This design was run with a modified .lib file in place of the original IHP SG13G2 PDK's. Gate delays, capacitances and power were changed (see the excerpt below), so these are not the results of the original IHP SG13G2. The PDK's .lef, .gds and wire RC files are unchanged.

===== src/rtl/nonce_tx_queue.sv =====
// rtl/nonce_tx_queue.sv - golden nonce FIFO feeding the serial word transmitter
//
// Ports:
//   clk           system clock
//   rst           synchronous reset, active-low
//   golden_valid  one-cycle strobe, golden_nonce is valid
//   golden_nonce  32-bit nonce from the hashing core
//   load_flag     new-work indicator; every toggle flushes the queue
//   tx_busy       transmitter busy
//   tx_send       one-cycle registered send strobe
//   tx_word       word presented with tx_send, held until the next send
//   count         FIFO occupancy, 0..DEPTH
//   drop_cnt      nonces lost to a full FIFO, saturating at 255
module nonce_tx_queue #(
  parameter int DEPTH      = 8,
  parameter int ADDR_W     = 3,
  parameter int GAP_CYCLES = 16,
  parameter bit DEDUP      = 1'b1
) (
  input  logic              clk,
  input  logic              rst,
  input  logic              golden_valid,
  input  logic [31:0]       golden_nonce,
  input  logic              load_flag,
  input  logic              tx_busy,
  output logic              tx_send,
  output logic [31:0]       tx_word,
  output logic [ADDR_W:0]   count,
  output logic [7:0]        drop_cnt
);

  typedef enum logic [1:0] {IDLE, WAIT_HI, WAIT_LO, GAP} state_t;

  localparam int GAP_W = (GAP_CYCLES > 1) ? $clog2(GAP_CYCLES + 1) : 1;
  localparam logic [GAP_W-1:0]  GAP_LOAD = GAP_W'(GAP_CYCLES);
  localparam logic [ADDR_W:0]   DEPTH_C  = (ADDR_W + 1)'(DEPTH);

  logic [31:0]       mem [DEPTH];
  logic [ADDR_W-1:0] wptr;
  logic [ADDR_W-1:0] rptr;
  logic              load_flag_q;
  logic [31:0]       last_nonce;
  logic              last_valid;
  state_t            state;
  logic [GAP_W-1:0]  gap_cnt;
  logic [1:0]        hi_cnt;

  logic flush;
  logic full;
  logic dup;
  logic pop;
  logic push;
  logic overflow;

  always_comb begin
    flush    = load_flag ^ load_flag_q;
    full     = (count == DEPTH_C);
    dup      = DEDUP && last_valid && (golden_nonce == last_nonce);
    // Popping is the IDLE send decision; it is suppressed while flushing so a
    // stale head entry is never sent.
    pop      = (state == IDLE) && (count != '0) && !tx_busy && !flush;
    // A pop in the same cycle frees the slot, so a full FIFO still accepts.
    push     = !flush && golden_valid && !dup && (!full || pop);
    overflow = !flush && golden_valid && !dup && full && !pop;
  end

  // Storage has no reset; validity is tracked by the pointers and count.
  always_ff @(posedge clk) begin
    if (push) begin
      mem[wptr] <= golden_nonce;
    end
  end

  always_ff @(posedge clk) begin
    if (!rst) begin
      wptr        <= '0;
      rptr        <= '0;
      count       <= '0;
      drop_cnt    <= '0;
      load_flag_q <= 1'b0;
      last_nonce  <= '0;
      last_valid  <= 1'b0;
      state       <= IDLE;
      gap_cnt     <= '0;
      hi_cnt      <= '0;
      tx_send     <= 1'b0;
      tx_word     <= '0;
    end else begin
      load_flag_q <= load_flag;
      tx_send     <= 1'b0;

      if (flush) begin
        wptr       <= '0;
        rptr       <= '0;
        count      <= '0;
        last_valid <= 1'b0;
      end else begin
        if (push) begin
          wptr       <= wptr + ADDR_W'(1);
          last_nonce <= golden_nonce;
          last_valid <= 1'b1;
        end
        if (pop) begin
          rptr <= rptr + ADDR_W'(1);
        end
        case ({push, pop})
          2'b10:   count <= count + (ADDR_W + 1)'(1);
          2'b01:   count <= count - (ADDR_W + 1)'(1);
          default: ;
        endcase
      end

      if (overflow && (drop_cnt != 8'hFF)) begin
        drop_cnt <= drop_cnt + 8'd1;
      end

      // The FSM is deliberately not touched by flush: a word already handed
      // to the transmitter still has to complete its busy/gap sequence.
      case (state)
        IDLE: begin
          if (pop) begin
            tx_send <= 1'b1;
            tx_word <= mem[rptr];
            hi_cnt  <= '0;
            state   <= WAIT_HI;
          end
        end
        WAIT_HI: begin
          if (tx_busy) begin
            state <= WAIT_LO;
          end else if (hi_cnt == 2'd3) begin
            // Transmitter never acknowledged; give up on the word.
            state   <= GAP;
            gap_cnt <= GAP_LOAD;
          end else begin
            hi_cnt <= hi_cnt + 2'd1;
          end
        end
        WAIT_LO: begin
          if (!tx_busy) begin
            state   <= GAP;
            gap_cnt <= GAP_LOAD;
          end
        end
        GAP: begin
          if (gap_cnt == '0) begin
            state <= IDLE;
          end else begin
            gap_cnt <= gap_cnt - GAP_W'(1);
          end
        end
        default: state <= IDLE;
      endcase
    end
  end

endmodule


===== config.mk =====
export PLATFORM = ihp-sg13g2
export DESIGN_NAME = nonce_tx_queue
export DESIGN_NICKNAME = d
export VERILOG_FILES = /design/src/rtl/nonce_tx_queue.sv
export SDC_FILE = /design/constraint.sdc
export NUM_CORES = 1
export LEC_CHECK = 0
export ABC_AREA = 1
export BUFFER_PORTS_ARGS = -buffer_cell sg13g2_buf_4
export CAP_MARGIN = 40
export CELL_PAD_IN_SITES_DETAIL_PLACEMENT = 1
export CELL_PAD_IN_SITES_GLOBAL_PLACEMENT = 2
export CORE_MARGIN = 20
export CORE_UTILIZATION = 38
export DETAILED_ROUTE_END_ITERATION = 10
export LIB_FILES = /design/modified/sg13g2_stdcell_typ_1p20V_25C.lib
export PLACE_DENSITY_LB_ADDON = 0.1
export SKIP_CTS_REPAIR_TIMING = 1
export SLEW_MARGIN = 20
export SYNTH_ARGS = -nofsm -noshare
export SYNTH_HDL_FRONTEND = slang
export SYNTH_SLANG_ARGS = --single-unit

===== constraint.sdc =====
create_clock -name clk -period 1.1 [get_ports clk]
set_input_delay 0.22 -clock clk [delete_from_list [all_inputs] [get_ports clk]]
set_output_delay 0.22 -clock clk [all_outputs]
set_load 0.01 [all_outputs]

===== ihp-sg13g2_excerpts/config.mk =====
# From ihp-sg13g2/config.mk (excerpt)
# The design's config.mk overrides what is set with ?=.
export DONT_USE_CELLS += \
sg13g2_lgcp_1 \
sg13g2_sighold \
sg13g2_slgcp_1 \
sg13g2_dfrbp_2
export IO_PLACER_V ?= Metal2
export IO_PLACER_H ?= Metal3
export CORE_MARGIN ?= 17.5
export PLACE_DENSITY ?= 0.65
export MIN_ROUTING_LAYER    ?= Metal2
export MAX_ROUTING_LAYER    ?= Metal5

===== ihp-sg13g2_excerpts/tech.lef =====
# From ihp-sg13g2/lef/sg13g2_tech.lef (excerpt)
LAYER Metal2
  TYPE ROUTING ;
  DIRECTION VERTICAL ;
  PITCH 0.48 ;
  WIDTH 0.20 ;
END Metal2
LAYER Metal3
  TYPE ROUTING ;
  DIRECTION HORIZONTAL ;
  PITCH 0.42 ;
  WIDTH 0.20 ;
END Metal3
LAYER Metal4
  TYPE ROUTING ;
  DIRECTION VERTICAL ;
  PITCH 0.48 ;
  WIDTH 0.20 ;
END Metal4
LAYER Metal5
  TYPE ROUTING ;
  DIRECTION HORIZONTAL ;
  PITCH 0.42 ;
  WIDTH 0.20 ;
END Metal5
# From ihp-sg13g2/lef/sg13g2_stdcell.lef (excerpt)
SITE CoreSite
  CLASS CORE ;
  SIZE 0.48 BY 3.78 ;
END CoreSite

===== ihp-sg13g2_excerpts/setRC.tcl =====
# From ihp-sg13g2/setRC.tcl (excerpt)
# kohm/um and pF/um, for estimates until the routed wires are extracted.
set_layer_rc -layer Metal2 -resistance 2.53519E-03 -capacitance 1.69121E-04
set_layer_rc -layer Metal3 -resistance 1.54329E-03 -capacitance 1.82832E-04
set_layer_rc -layer Metal4 -resistance 6.31424E-04 -capacitance 1.66454E-04
set_layer_rc -layer Metal5 -resistance 6.84051E-04 -capacitance 8.57431E-05
set_wire_rc -signal -resistance 2.07259E-03 -capacitance 1.73072E-04
set_wire_rc -clock -resistance 2.48603E-03 -capacitance 1.44812E-04

===== ihp-sg13g2_excerpts/modified/cells.lib =====
/* modified .lib: these are not the original PDK's values */
/* An excerpt, not the whole library; the values are the modified ones that the flow read. It holds,
   for a selection of cell families, the type with the most instances after synthesis (run 1). It
   also covers part of the worst setup path after layout (run 1). Delay tables are given for some
   arcs of that path, cut to the rows and columns near its slews and loads. Where several tables fit
   an arc's edges, the slowest sets its delay; tables that set no delay on this path are left out.
   Further tables are examples, with their first few index points only. Other cells, attributes and
   tables are omitted. */
/* /design/modified/sg13g2_stdcell_typ_1p20V_25C.lib (modified) */
library (sg13g2_stdcell_typ_1p20V_25C) {
  delay_model : table_lookup;
  capacitive_load_unit (1,pf);
  leakage_power_unit : "1pW";
  time_unit : "1ns";
  voltage_unit : "1V";
  input_threshold_pct_fall : 50;
  input_threshold_pct_rise : 50;
  nom_voltage : 1.2;
  output_threshold_pct_fall : 50;
  output_threshold_pct_rise : 50;
  slew_lower_threshold_pct_fall : 20;
  slew_lower_threshold_pct_rise : 20;
  slew_upper_threshold_pct_fall : 80;
  slew_upper_threshold_pct_rise : 80;
  power_lut_template (POWER_7x7ds1) {
    variable_1 : input_transition_time;
    variable_2 : total_output_net_capacitance;
  }
  lu_table_template (TIMING_DELAY_7x7ds1) {
    variable_1 : input_net_transition;
    variable_2 : total_output_net_capacitance;
  }
  power_lut_template (passive_POWER_7x1ds1) {
    variable_1 : input_transition_time;
  }
  cell (sg13g2_a21oi_1) {
    area : 9.072;
    cell_leakage_power : 167.136;
    pin (Y) {
      direction : "output";
      function : "!((A1*A2)+B1)";
      timing () {
        related_pin : "A1";
        timing_sense : negative_unate;
        timing_type : combinational;
        cell_rise (TIMING_DELAY_7x7ds1) {
          index_1 ("0.0186, 0.0966");
          index_2 ("0.001, 0.0234, 0.039");
          values ( \
            "0.0300225, 0.11437, 0.171991", \
            "0.0464946, 0.135144, 0.193036" \
          );
        }
      }
    }
    pin (A1) {
      direction : "input";
      capacitance : 0.00340573;
    }
    pin (A2) {
      direction : "input";
      capacitance : 0.00344592;
    }
    pin (B1) {
      direction : "input";
      capacitance : 0.00325247;
    }
  }
  cell (sg13g2_and3_1) {
    area : 12.7008;
    cell_leakage_power : 145.195;
    pin (X) {
      direction : "output";
      function : "(A*B*C)";
      timing () {
        related_pin : "A";
        timing_sense : positive_unate;
        timing_type : combinational;
        cell_rise (TIMING_DELAY_7x7ds1) {
          index_1 ("0.0186, 0.0966, 0.174");
          index_2 ("0.001, 0.0234");
          values ( \
            "0.0692233, 0.127441", \
            "0.093709, 0.15232", \
            "0.111534, 0.171327" \
          );
        }
      }
    }
    pin (A) {
      direction : "input";
      capacitance : 0.00248501;
    }
    pin (B) {
      direction : "input";
      capacitance : 0.00246412;
    }
    pin (C) {
      direction : "input";
      capacitance : 0.00247203;
    }
  }
  cell (sg13g2_buf_1) {
    area : 7.2576;
    cell_leakage_power : 126.865;
    pin (X) {
      direction : "output";
      function : "A";
    }
    pin (A) {
      direction : "input";
      capacitance : 0.00199178;
    }
  }
  cell (sg13g2_buf_16) {
    area : 45.36;
    pin (X) {
      direction : "output";
      function : "A";
      timing () {
        related_pin : "A";
        timing_sense : positive_unate;
        timing_type : combinational;
        cell_rise (TIMING_DELAY_7x7ds1) {
          index_1 ("0.0186, 0.0966, 0.174");
          index_2 ("0.001, 0.3744, 0.624");
          values ( \
            "0.0486936, 0.11305, 0.151383", \
            "0.0814407, 0.146835, 0.185087", \
            "0.102683, 0.169831, 0.207913" \
          );
        }
      }
    }
    pin (A) {
      direction : "input";
      capacitance : 0.0150039;
    }
  }
  cell (sg13g2_dfrbpq_1) {
    area : 48.9888;
    cell_leakage_power : 352.256;
    pin (Q) {
      direction : "output";
      function : "IQ";
    }
    pin (CLK) {
      direction : "input";
      capacitance : 0.0025758;
      internal_power () {
        rise_power (passive_POWER_7x1ds1) {
          index_1 ("0.0186, 0.0966");
          values ( \
            "0.0102735, 0.00991427" \
          );
        }
      }
    }
    pin (D) {
      direction : "input";
      capacitance : 0.00132025;
    }
    pin (RESET_B) {
      direction : "input";
      capacitance : 0.00473059;
    }
    ff (IQ,IQN) {
      clear : "RESET_B'";
      clocked_on : "CLK";
      next_state : "D";
    }
  }
  cell (sg13g2_dfrbpq_2) {
    area : 50.8032;
    pin (Q) {
      direction : "output";
      function : "IQ";
      timing () {
        related_pin : "CLK";
        timing_sense : non_unate;
        timing_type : rising_edge;
        cell_rise (TIMING_DELAY_7x7ds1) {
          index_1 ("0.0186, 0.0966, 0.174");
          index_2 ("0.001, 0.0468");
          values ( \
            "0.108861, 0.155509", \
            "0.133268, 0.17991", \
            "0.149965, 0.196596" \
          );
        }
      }
    }
    pin (CLK) {
      direction : "input";
      capacitance : 0.00258453;
    }
    pin (D) {
      direction : "input";
      capacitance : 0.00132365;
    }
    pin (RESET_B) {
      direction : "input";
      capacitance : 0.00477157;
    }
    ff (IQ,IQN) {
      clear : "RESET_B'";
      clocked_on : "CLK";
      next_state : "D";
    }
  }
  cell (sg13g2_inv_1) {
    area : 5.4432;
    cell_leakage_power : 57.3329;
    pin (Y) {
      direction : "output";
      function : "!(A)";
      timing () {
        related_pin : "A";
        timing_sense : negative_unate;
        timing_type : combinational;
        cell_rise (TIMING_DELAY_7x7ds1) {
          index_1 ("0.0186, 0.0966, 0.174");
          index_2 ("0.001, 0.0234, 0.039");
          values ( \
            "0.0119275, 0.0492402, 0.0743195", \
            "0.0231034, 0.0738798, 0.0999584", \
            "0.0286864, 0.0933974, 0.122517" \
          );
        }
      }
    }
    pin (A) {
      direction : "input";
      capacitance : 0.00226529;
    }
  }
  cell (sg13g2_mux2_1) {
    area : 18.144;
    cell_leakage_power : 192.144;
    pin (X) {
      direction : "output";
      function : "(!S*A0)+(S*A1)";
      timing () {
        related_pin : "S";
        timing_sense : negative_unate;
        timing_type : combinational;
        when : "(A0 * !A1)";
        cell_fall (TIMING_DELAY_7x7ds1) {
          index_1 ("0.0186, 0.0966");
          index_2 ("0.001, 0.0234");
          values ( \
            "0.0706896, 0.104389", \
            "0.0877159, 0.121378" \
          );
        }
      }
      internal_power () {
        related_pin : "S";
        rise_power (POWER_7x7ds1) {
          index_1 ("0.0186, 0.0966, 0.174");
          index_2 ("0.001, 0.0234, 0.039");
          values ( \
            "0.00789679, 0.00822791, 0.00825184", \
            "0.00781732, 0.00813166, 0.00818246", \
            "0.00779018, 0.00804292, 0.00809651" \
          );
        }
      }
    }
    pin (A0) {
      direction : "input";
      capacitance : 0.00233566;
    }
    pin (A1) {
      direction : "input";
      capacitance : 0.00242307;
    }
    pin (S) {
      direction : "input";
      capacitance : 0.00424226;
    }
  }
  cell (sg13g2_nand2_1) {
    area : 7.2576;
    cell_leakage_power : 110.494;
    pin (Y) {
      direction : "output";
      function : "!(A*B)";
      timing () {
        related_pin : "B";
        timing_sense : negative_unate;
        timing_type : combinational;
        cell_rise (TIMING_DELAY_7x7ds1) {
          index_1 ("0.0186, 0.0966");
          index_2 ("0.001, 0.0234");
          values ( \
            "0.0161523, 0.0550446", \
            "0.0318643, 0.0814185" \
          );
        }
      }
    }
    pin (A) {
      direction : "input";
      capacitance : 0.00288593;
    }
    pin (B) {
      direction : "input";
      capacitance : 0.00297812;
    }
  }
  cell (sg13g2_nor2_1) {
    area : 7.2576;
    cell_leakage_power : 95.362;
    pin (Y) {
      direction : "output";
      function : "!(A+B)";
    }
    pin (A) {
      direction : "input";
      capacitance : 0.00252376;
    }
    pin (B) {
      direction : "input";
      capacitance : 0.00242282;
    }
  }
  cell (sg13g2_nor3_2) {
    area : 16.3296;
    pin (Y) {
      direction : "output";
      function : "!(A+B+C)";
      timing () {
        related_pin : "A";
        timing_sense : negative_unate;
        timing_type : combinational;
        cell_fall (TIMING_DELAY_7x7ds1) {
          index_1 ("0.0966, 0.174, 0.3294");
          index_2 ("0.001, 0.0468, 0.078");
          values ( \
            "0.0396294, 0.0897904, 0.115837", \
            "0.0520489, 0.115443, 0.145499", \
            "0.0691553, 0.154587, 0.192295" \
          );
        }
      }
    }
    pin (A) {
      direction : "input";
      capacitance : 0.00478054;
    }
    pin (B) {
      direction : "input";
      capacitance : 0.00477399;
    }
    pin (C) {
      direction : "input";
      capacitance : 0.00462464;
    }
  }
  cell (sg13g2_o21ai_1) {
    area : 9.072;
    cell_leakage_power : 120.308;
    pin (Y) {
      direction : "output";
      function : "!((A1+A2)*B1)";
      timing () {
        related_pin : "A2";
        timing_sense : negative_unate;
        timing_type : combinational;
        cell_fall (TIMING_DELAY_7x7ds1) {
          index_1 ("0.0186, 0.0966");
          index_2 ("0.001, 0.0234, 0.039");
          values ( \
            "0.0196612, 0.0668365, 0.09893", \
            "0.0312828, 0.0843705, 0.116878" \
          );
        }
      }
      internal_power () {
        related_pin : "B1";
        rise_power (POWER_7x7ds1) {
          index_1 ("0.0186, 0.0966");
          index_2 ("0.001, 0.0234, 0.039");
          values ( \
            "0.00105295, 0.00137225, 0.00136751", \
            "0.00095759, 0.0012255, 0.00124973" \
          );
        }
      }
    }
    pin (A1) {
      direction : "input";
      capacitance : 0.00256238;
    }
    pin (A2) {
      direction : "input";
      capacitance : 0.00253886;
    }
    pin (B1) {
      direction : "input";
      capacitance : 0.00243932;
    }
  }
  cell (sg13g2_tiehi) {
    area : 7.2576;
    cell_leakage_power : 56.9048;
    pin (L_HI) {
      direction : "output";
      function : "1";
    }
  }
  cell (sg13g2_xnor2_1) {
    area : 14.5152;
    cell_leakage_power : 282.412;
    pin (Y) {
      direction : "output";
      function : "!(A^B)";
    }
    pin (A) {
      direction : "input";
      capacitance : 0.00460987;
    }
    pin (B) {
      direction : "input";
      capacitance : 0.00417241;
    }
  }
  cell (sg13g2_xor2_1) {
    area : 14.5152;
    pin (X) {
      direction : "output";
      function : "(A^B)";
      timing () {
        related_pin : "B";
        timing_sense : positive_unate;
        timing_type : combinational;
        when : "!A";
        cell_rise (TIMING_DELAY_7x7ds1) {
          index_1 ("0.0186, 0.0966, 0.174");
          index_2 ("0.0234, 0.039");
          values ( \
            "0.180979, 0.260073", \
            "0.210784, 0.290549", \
            "0.229802, 0.309556" \
          );
        }
      }
    }
    pin (A) {
      direction : "input";
      capacitance : 0.00471112;
    }
    pin (B) {
      direction : "input";
      capacitance : 0.0042112;
    }
  }
}

Results with the modified .lib:
-- The excerpt's cells in the synthesized netlist (run 1)
- instances and area (cell type ; number ; total area (sq um)):
    dfrbpq_1 ; 350 ; 17146.1
    nand2_1 ; 320 ; 2322.4
    o21ai_1 ; 316 ; 2866.8
    inv_1 ; 207 ; 1126.7
    mux2_1 ; 169 ; 3066.3
    a21oi_1 ; 82 ; 743.9
    buf_1 ; 62 ; 450.0
    nor2_1 ; 34 ; 246.8
    xnor2_1 ; 13 ; 188.7
    xor2_1 ; 3 ; 43.5
    and3_1 ; 3 ; 38.1
    nor3_2 ; 2 ; 32.7
    tiehi ; 1 ; 7.3
    types not in the excerpt (14) ; 187 ; 2649.0
    all cells ; 1749 ; 30928.3

-- Cell delays on the worst setup path of the routed design (run 1)
Extracted parasitics: loads include the wires, and delays are computed at the effective capacitance, not at the whole load.
- path type: register -> register
- launch clock arrival: 0.2294 ns
- arc by arc (cell type ; arc ; transitions ; wire delay to the input (ns) ; input transition (ns) ; fanout ; output load (pF) ; arc delay (ns)):
    dfrbpq_2 ; CLK->Q ; rise->rise ; 0.0000 ; 0.0201 ; 2 ; 0.0100 ; 0.1185
    xor2_1 ; B->X ; rise->rise ; 0.0001 ; 0.0226 ; 1 ; 0.0342 ; 0.2366
    nor3_2 ; A->Y ; rise->fall ; 0.0019 ; 0.2684 ; 1 ; 0.0076 ; 0.0735
    nand2_1 ; B->Y ; fall->rise ; 0.0001 ; 0.0491 ; 1 ; 0.0047 ; 0.0294
    o21ai_1 ; A2->Y ; rise->fall ; 0.0000 ; 0.0228 ; 2 ; 0.0087 ; 0.0366
    nor2_2 ; A->Y ; fall->rise ; 0.0001 ; 0.0338 ; 3 ; 0.0252 ; 0.0819
    nand2b_2 ; B->Y ; rise->fall ; 0.0008 ; 0.0831 ; 5 ; 0.0205 ; 0.0580
    nor3_2 ; B->Y ; fall->rise ; 0.0002 ; 0.0489 ; 3 ; 0.0146 ; 0.0948
    buf_2 ; A->X ; rise->rise ; 0.0001 ; 0.0884 ; 1 ; 0.0168 ; 0.0991
    buf_16 ; A->X ; rise->rise ; 0.0002 ; 0.0403 ; 7 ; 0.0830 ; 0.0703
    buf_16 ; A->X ; rise->rise ; 0.0052 ; 0.0310 ; 5 ; 0.0355 ; 0.0598
    mux2_1 ; S->X ; rise->fall ; 0.0005 ; 0.0200 ; 1 ; 0.0025 ; 0.0733
- data arrival time: 1.2704 ns
- data required time: 1.2512 ns
- slack: -0.0192 ns

Results with the modified .lib:
==> impl_summary.log, run 1 <==
[metrics] status: finished, violations left
[metrics] violated checks: setup timing
[metrics] initial drt markers: 437
[metrics] pre-CTS setup slack: -0.288 ns
[metrics] Yosys warning count: 1
[metrics] first-pass iteration count of the detailed router: 4
[metrics] clock network latency to the later pin of the worst-skew pair: 0.23 ns
[metrics] global-route wire length before repair: 103,000 µm
[metrics] chip height: 325 µm
[metrics] count of standard-cell rows: 74
[metrics] synthesized netlist cell count: 1,749
[metrics] clock tree from TritonCTS: built
[metrics] post-synth design cell area: 0.0309 mm²
[metrics] area share of the largest cell type after synthesis: 55.4%
[metrics] die footprint: 0.106 mm²
[metrics] CTS Sinks: 350
[metrics] total routing resource utilization after global routing: 8.38%
[metrics] dominant delay contributor by cell family on the critical path: simple AND/OR/NAND/NOR gates
[metrics] number of top-level pins: 82
[metrics] worst setup slack for register-to-register paths: -0.02 ns
[metrics] number of max-fanout violations in the final report: 0
[metrics] final sum of negative setup slack: -0.365 ns
[metrics] Distinct cells, synth: 27
[metrics] cell leakage power: 2.52 µW
[metrics] Slew @ Worst Pin: 0.268 ns
[metrics] average wire length per cell after detail routing: 29.1 µm
[metrics] WP data arrival: 1.27 ns
[metrics] number of cells after detailed placement: 2,286
[metrics] setup slack after layout: -0.0192 ns
[metrics] critical path launch point type: register
[metrics] layout overhead on the synthesized area: 29.4%
[metrics] count of antenna-violating nets left after detailed routing: 0
[metrics] setup repair after global routing missed its margin: yes
[metrics] Well-Tap Cells: 0
[metrics] Max VDD drop: 11,100 µV
[metrics] Critical Path Max Stage Delay: 0.24 ns
[metrics] Bufs and invs on worst path: 3
[metrics] Num CTS Buffers: 53
[metrics] diode insertion count for antenna repair: 0
[metrics] area occupied by registers: 0.0171 mm²
[metrics] maximum achievable frequency: 894 MHz
[metrics] number of cells on the critical path: 11
[metrics] count of non-filler cells in the finished layout: 2,380
[metrics] count of vias placed by the detailed router: 12,900
[metrics] number of antenna violations at the first check in global routing: 0
[metrics] sort of element at the end of the critical path: register
[metrics] initial standard-cell utilization of the core: 38.8%
[metrics] Slew Limit Headroom: 89.3%
[metrics] average via count per standard cell: 5.43
[metrics] worst path cell trace: xor2_1 -> nor3_2 -> nand2_1 -> o21ai_1 -> nor2_2 -> nand2b_2 -> nor3_2 -> buf_2 -> buf_16 -> buf_16 -> mux2_1
[metrics] overall power of the completed layout: 28,500 µW
[metrics] NumNets Final: 2,414
[metrics] final slew viol count: 0
[metrics] DRC errors left: 0
[metrics] Filler Cells Inserted: 5,219
[metrics] Yosys reg bits: 350
[metrics] top library cells by usage in the layout, fill and taps aside: sg13g2_tiehi (350), sg13g2_dfrbpq_1 (349), sg13g2_o21ai_1 (316)
[metrics] max-cap violations: 0
[metrics] top post-synthesis cells by area: sg13g2_dfrbpq_1 (55%), sg13g2_mux2_1 (9.9%), sg13g2_o21ai_1 (9.3%)
[metrics] largest net degree at the start of global routing: 9
[metrics] largest clock skew in the final design: 0.00727 ns
[metrics] data required time at the worst endpoint: 1.25 ns
[metrics] level count of the clock H-tree: 3
[metrics] Final Hold Violating Endpoints: 0
[metrics] gpl congestion: 0.485
[metrics] footprint of the multi-input gates: 0.0109 mm²
[metrics] Congestion Overflow GR: 0
[metrics] Core Area: 0.0798 mm²
[metrics] hold_ws: 0.0902 ns
[metrics] fraction of final layout cells sized beyond drive strength 1: 14.1%
[metrics] total of buffers placed on input and output ports: 81
[metrics] Min-Delay Path Depth: 3
[metrics] Power per Cell Area: 713 mW/mm²
[metrics] # setup viols final: 39
[metrics] Slowest-stage cell, CP: sg13g2_xor2_1
[metrics] fin crit period: 1.12 ns
[metrics] biggest area consumer among synthesized cells: sg13g2_dfrbpq_1
[metrics] CTS Root Cell: sg13g2_buf_16
[metrics] portion of the clock cycle consumed by the worst path in the final layout: 102%
[metrics] Register-to-Register Path Depth: 11
[metrics] post-synthesis area per instance: 17.7 µm²
[metrics] sequential element share of the synthesized area: 55.4%
[metrics] via count of the first global-routing pass: 14,000
[metrics] dominant synthesized flop cell: sg13g2_dfrbpq_1
[metrics] clock buffer depth: 3
[metrics] sum of net half-perimeters after detailed placement: 52,600 µm
[metrics] Die Span X: 325 µm
[metrics] Clock Pin Slew Worst Setup and Hold Paths: 0.02 ns
[metrics] maximum fanout encountered on the critical timing path: 7
[metrics] type of the most critical hold path: in -> reg
[metrics] total detailed-routing wirelength: 69,300 µm
[metrics] Setup Crit Path Kind: reg -> reg
[metrics] most common cell after layout, fill and taps aside: sg13g2_tiehi
## synth_stat cells (6+ instances only)
cell and n:
sg13g2_a221oi_1 33, sg13g2_mux2_1 169, sg13g2_nor2_1 34, sg13g2_buf_2 15
sg13g2_nor2b_1 6, sg13g2_nand3_1 38, sg13g2_o21ai_1 316, sg13g2_buf_1 62
sg13g2_buf_8 41, sg13g2_a21oi_1 82, sg13g2_a21o_1 10, sg13g2_xnor2_1 13
sg13g2_nand2_1 320, sg13g2_buf_4 23, sg13g2_dfrbpq_1 350, sg13g2_inv_1 207
## kinds of logic after synthesis
| family | count (synthesis) | synth area share (%) |
|---|---|---|
| buffers and inverters | 353 | 9.86 |
| AND/OR/NAND/NOR | 419 | 10.4 |
| XOR/XNOR | 16 | 0.751 |
| flip-flops | 350 | 55.4 |
| multiplexers | 169 | 9.91 |
| other | 1 | 0.0235 |
| AO/OA/AOI/OAI | 441 | 13.6 |
## routing by layer
layer	wire length, µm	global-route usage [%]	vias to the layer above
Metal1	-	-	6932
Metal2	37600	20.3	5889
Metal3	31100	13.8	97
Metal4	601	0	0
Metal5	0	0	-
## sequential cells by signal, summed over array words and instances, names as in the netlist
| signal | cells |
|---|---|
| count | 4 |
| hi_cnt | 2 |
| last_valid | 1 |
| load_flag_q | 1 |
| gap_cnt | 5 |
| tx_send | 1 |
| drop_cnt | 8 |
| state | 2 |
| last_nonce | 32 |
| tx_word | 32 |
| rptr | 3 |
| wptr | 3 |
| mem | 256 |
## where the power goes
group	switching, µW	internal, µW	total, µW
Combinational	1440	923	2360
Clock	3690	4750	8450
Sequential	341	17400	17700
## per-stage QoR
stage               cell area, µm²  util (%)
floorplan                    33500         -
global placement             35500      44.5
detailed placement           35500      44.5
CTS                          38100      47.8
global route                 40000      50.2
finish                       40000      50.2
## worst reg2reg max path: cells and delay by family (launching register included)
kind	cells	stage delay, ns
flops	1	0.12
buf+inv	3	0.23
simple gates	5	0.34
mux	1	0.07
compound gates	1	0.04
xor+xnor	1	0.24
## final cells by class
type | count | area share (%)
clock buffer | 57 | 6.46
inverter | 212 | 2.94
sequential | 350 | 42.9
tie | 350 | 6.35
timing repair buffer | 365 | 14.1
multi-input combinational | 1045 | 27.3
clock inverter | 1 | 0.0181
## path summary, 6_finish.rpt
check,from,endpoint
hold / removal,load_flag,load_flag_q
setup / recovery,last_nonce[9],mem[2][9]
hold reg to reg,mem[7][26],mem[7][26]
setup reg to reg,last_nonce[9],mem[2][9]
(Power assumes the default switching activity.)
==> run 2, diff against run 1 <==
- HOLD_SLACK_MARGIN: not set -> 0.03
- RECOVER_POWER: not set -> 100
Results with the modified .lib:
==> run 2 against run 1 <==
  * The flow still finishes with violations (setup timing)
  * Utilization is 0.41 points lower
  * Hold slack hardly changed
  * Sequential share of layout area is 0.35 points higher
  * Setup slack worse by 0.022 ns
  * Clock skew hardly changed
  * Non-clock buffer count stayed put
==> impl_summary.log, run 2 (synthesized netlist as in run 1, its figures left out) <==
[metrics] status: finished, violations left
[metrics] count of vias placed by the detailed router: 12,900 (-0.039%)
[metrics] CTS Sinks: 350 (unchanged)
[metrics] cell leakage power: 2.52 µW (+0.29%)
[metrics] fin crit period: 1.14 ns (+0.0223 ns)
[metrics] Well-Tap Cells: 0 (unchanged)
[metrics] Filler Cells Inserted: 5,242 (+0.44%)
[metrics] footprint of the multi-input gates: 0.0109 mm² (unchanged)
[metrics] WL Metal2: 37,900 µm (+0.66%)
[metrics] die footprint: 0.106 mm² (unchanged)
[metrics] number of max-fanout violations in the final report: 0 (unchanged)
[metrics] gpl congestion: 0.485 (unchanged)
[metrics] most common cell after layout, fill and taps aside: sg13g2_tiehi
[metrics] end point of the worst hold path: load_flag_q
[metrics] Min-Delay Path Depth: 3 (unchanged)
[metrics] total detailed-routing wirelength: 69,300 µm (about the same)
[metrics] total of buffers placed on input and output ports: 81 (unchanged)
[metrics] initial drt markers: 419 (-4.1%)
[metrics] Max VDD drop: 11,100 µV (about the same)
[metrics] number of cells after detailed placement: 2,286 (unchanged)
[metrics] maximum fanout encountered on the critical timing path: 7 (unchanged)
[metrics] DRC errors left: 0 (unchanged)
[metrics] setup repair after global routing missed its margin: yes
[metrics] type of the most critical hold path: in -> reg
[metrics] chip height: 325 µm (unchanged)
[metrics] fraction of final layout cells sized beyond drive strength 1: 12.1% (-1.9 points)
[metrics] flip-flop count of the largest register, all copies and words added: 256 (unchanged)
[metrics] Metal3 WL: 31,100 µm (about the same)
[metrics] largest clock skew in the final design: 0.00748 ns (+0.000205 ns)
[metrics] maximum achievable frequency: 876 MHz (-2.0%)
[metrics] Min-Delay Startpoint: load_flag
[metrics] Metal4 layer wire length in the routed design: 393 µm (-35%)
[metrics] final core utilization: 49.8% (-0.41 points)
[metrics] sort of element at the end of the critical path: register
[metrics] largest net degree at the start of global routing: 9 (unchanged)
[metrics] Top Registers: mem: 256 flops, last_nonce: 32 flops, tx_word: 32 flops
[metrics] count of non-filler cells in the finished layout: 2,380 (unchanged)
[metrics] layout overhead on the synthesized area: 28.3%
[metrics] NumNets Final: 2,414 (unchanged)
[metrics] clock network latency to the later pin of the worst-skew pair: 0.23 ns (about the same)
[metrics] worst setup slack for register-to-register paths: -0.04 ns (-0.02 ns)
[metrics] initial standard-cell utilization of the core: 38.8% (unchanged)
[metrics] max-cap violations: 0 (unchanged)
[metrics] Final Hold Violating Endpoints: 0 (unchanged)
[metrics] diode insertion count for antenna repair: 0 (unchanged)
[metrics] Die Span X: 325 µm (unchanged)
[metrics] count of antenna-violating nets left after detailed routing: 0 (unchanged)
[metrics] final slew viol count: 0 (unchanged)
[metrics] number of top-level pins: 82 (unchanged)
[metrics] Slew @ Worst Pin: 0.294 ns (+0.0259 ns)
[metrics] violated checks: setup timing
[metrics] Register-to-Register Path Depth: 11 (unchanged)
[metrics] Core Area: 0.0798 mm² (unchanged)
[metrics] WP data arrival: 1.29 ns (+0.02 ns)
[metrics] Slew Limit Headroom: 88.3% (-1.0 points)
[metrics] via count of the first global-routing pass: 14,000 (unchanged)
[metrics] clock buffer depth: 3 (unchanged)
[metrics] Power per Cell Area: 718 mW/mm² (+0.72%)
[metrics] # setup viols final: 119 (+210%)
[metrics] critical path launch point type: register
[metrics] Largest Register: mem
[metrics] top library cells by usage in the layout, fill and taps aside: sg13g2_tiehi (350), sg13g2_dfrbpq_1 (349), sg13g2_o21ai_1 (316)
[metrics] Num CTS Buffers: 53 (unchanged)
[metrics] total routing resource utilization after global routing: 8.38% (unchanged)
[metrics] CTS Root Cell: sg13g2_buf_16
[metrics] data required time at the worst endpoint: 1.25 ns (about the same)
[metrics] global-route wire length before repair: 103,000 µm (unchanged)
[metrics] area occupied by registers: 0.0171 mm² (unchanged)
[metrics] number of antenna violations at the first check in global routing: 0 (unchanged)
[metrics] clock tree from TritonCTS: built
[metrics] average wire length per cell after detail routing: 29.1 µm (about the same)
[metrics] level count of the clock H-tree: 3 (unchanged)
[metrics] Clock Pin Slew Worst Setup and Hold Paths: 0.02 ns (about the same)
[metrics] final sum of negative setup slack: -2.21 ns (-1.84 ns)
[metrics] worst reg2reg path endpoint: mem[2][9]
[metrics] RR Startpoint: last_nonce[9]
[metrics] Congestion Overflow GR: 0 (unchanged)
[metrics] pre-CTS setup slack: -0.288 ns (unchanged)
[metrics] portion of the clock cycle consumed by the worst path in the final layout: 104% (+2.0 points)
[metrics] count of standard-cell rows: 74 (unchanged)
[metrics] average via count per standard cell: 5.43 (about the same)
[metrics] first-pass iteration count of the detailed router: 4 (unchanged)
[metrics] sum of net half-perimeters after detailed placement: 52,600 µm (unchanged)
[metrics] setup slack after layout: -0.0415 ns (-0.0223 ns)
[metrics] Setup Crit Path Kind: reg -> reg
## run 2: changes by cell type in the layout (fill, tap and decap cells not counted), sizes merged
cell	before	now
dlygate4sd2	0	1
buf	422	421
## run 2: critical path: stages (launching register included)
cell and delay, ns:
sg13g2_dfrbpq_2 0.12, sg13g2_xor2_1 0.25, sg13g2_nor3_2 0.08, sg13g2_nand2_1 0.03, sg13g2_o21ai_1 0.04, sg13g2_nor2_2 0.08
sg13g2_nand2b_2 0.06, sg13g2_nor3_2 0.09, sg13g2_buf_2 0.10, sg13g2_buf_16 0.07, sg13g2_buf_16 0.06, sg13g2_mux2_1 0.07
## run 2: stage by stage
| step | cell area [µm²] | total power [µW] | hold slack [ns] |
|---|---|---|---|
| after floorplan | 33500 | 19200 | 0.161 |
| after global placement | 35500 | 20000 | 0.166 |
| after detailed placement | 35500 | 20100 | 0.168 |
| after CTS | 38100 | 28600 | 0.0538 |
| after global routing | 39700 | 29600 | 0.0601 |
| final | 39700 | 28500 | 0.0902 |
## run 2: per-layer routing
| metal | track usage (%) | share of wire, % | up-vias |
|---|---|---|---|
| Metal1 | - | - | 6933 |
| Metal2 | 20.3 | 55 | 5886 |
| Metal3 | 13.8 | 45 | 92 |
| Metal4 | 0 | 0.57 | 2 |
| Metal5 | 0 | 0.019 | - |
## run 2: layout make-up
type	count	area share, %
sequential	350	43.2
multi-input combinational	1045	27.5
timing repair buffer	365	13.4
clock buffer	57	6.51
tie	350	6.40
inverter	212	2.96
clock inverter	1	0.0183
## run 2: worst max-delay path by stage
stage,from,end,slack (ns),cells past startpoint
after floorplan,golden_nonce[31],mem[2][1],0.04,15
after global placement,golden_nonce[9],mem[0][26],-0.28,10
after detailed placement,golden_nonce[9],mem[0][28],-0.29,10
after CTS,last_nonce[9],mem[0][28],-0.15,9
after global routing,last_nonce[9],mem[7][6],-0.10,11
final,last_nonce[9],mem[2][9],-0.04,11
## run 2: power breakdown
part           switching [µW]  total (µW)  internal (µW)
sequential                338       17700          17400
combinational            1440        2340            896
clock                    3690        8450           4750
total                    5470       28500          23000
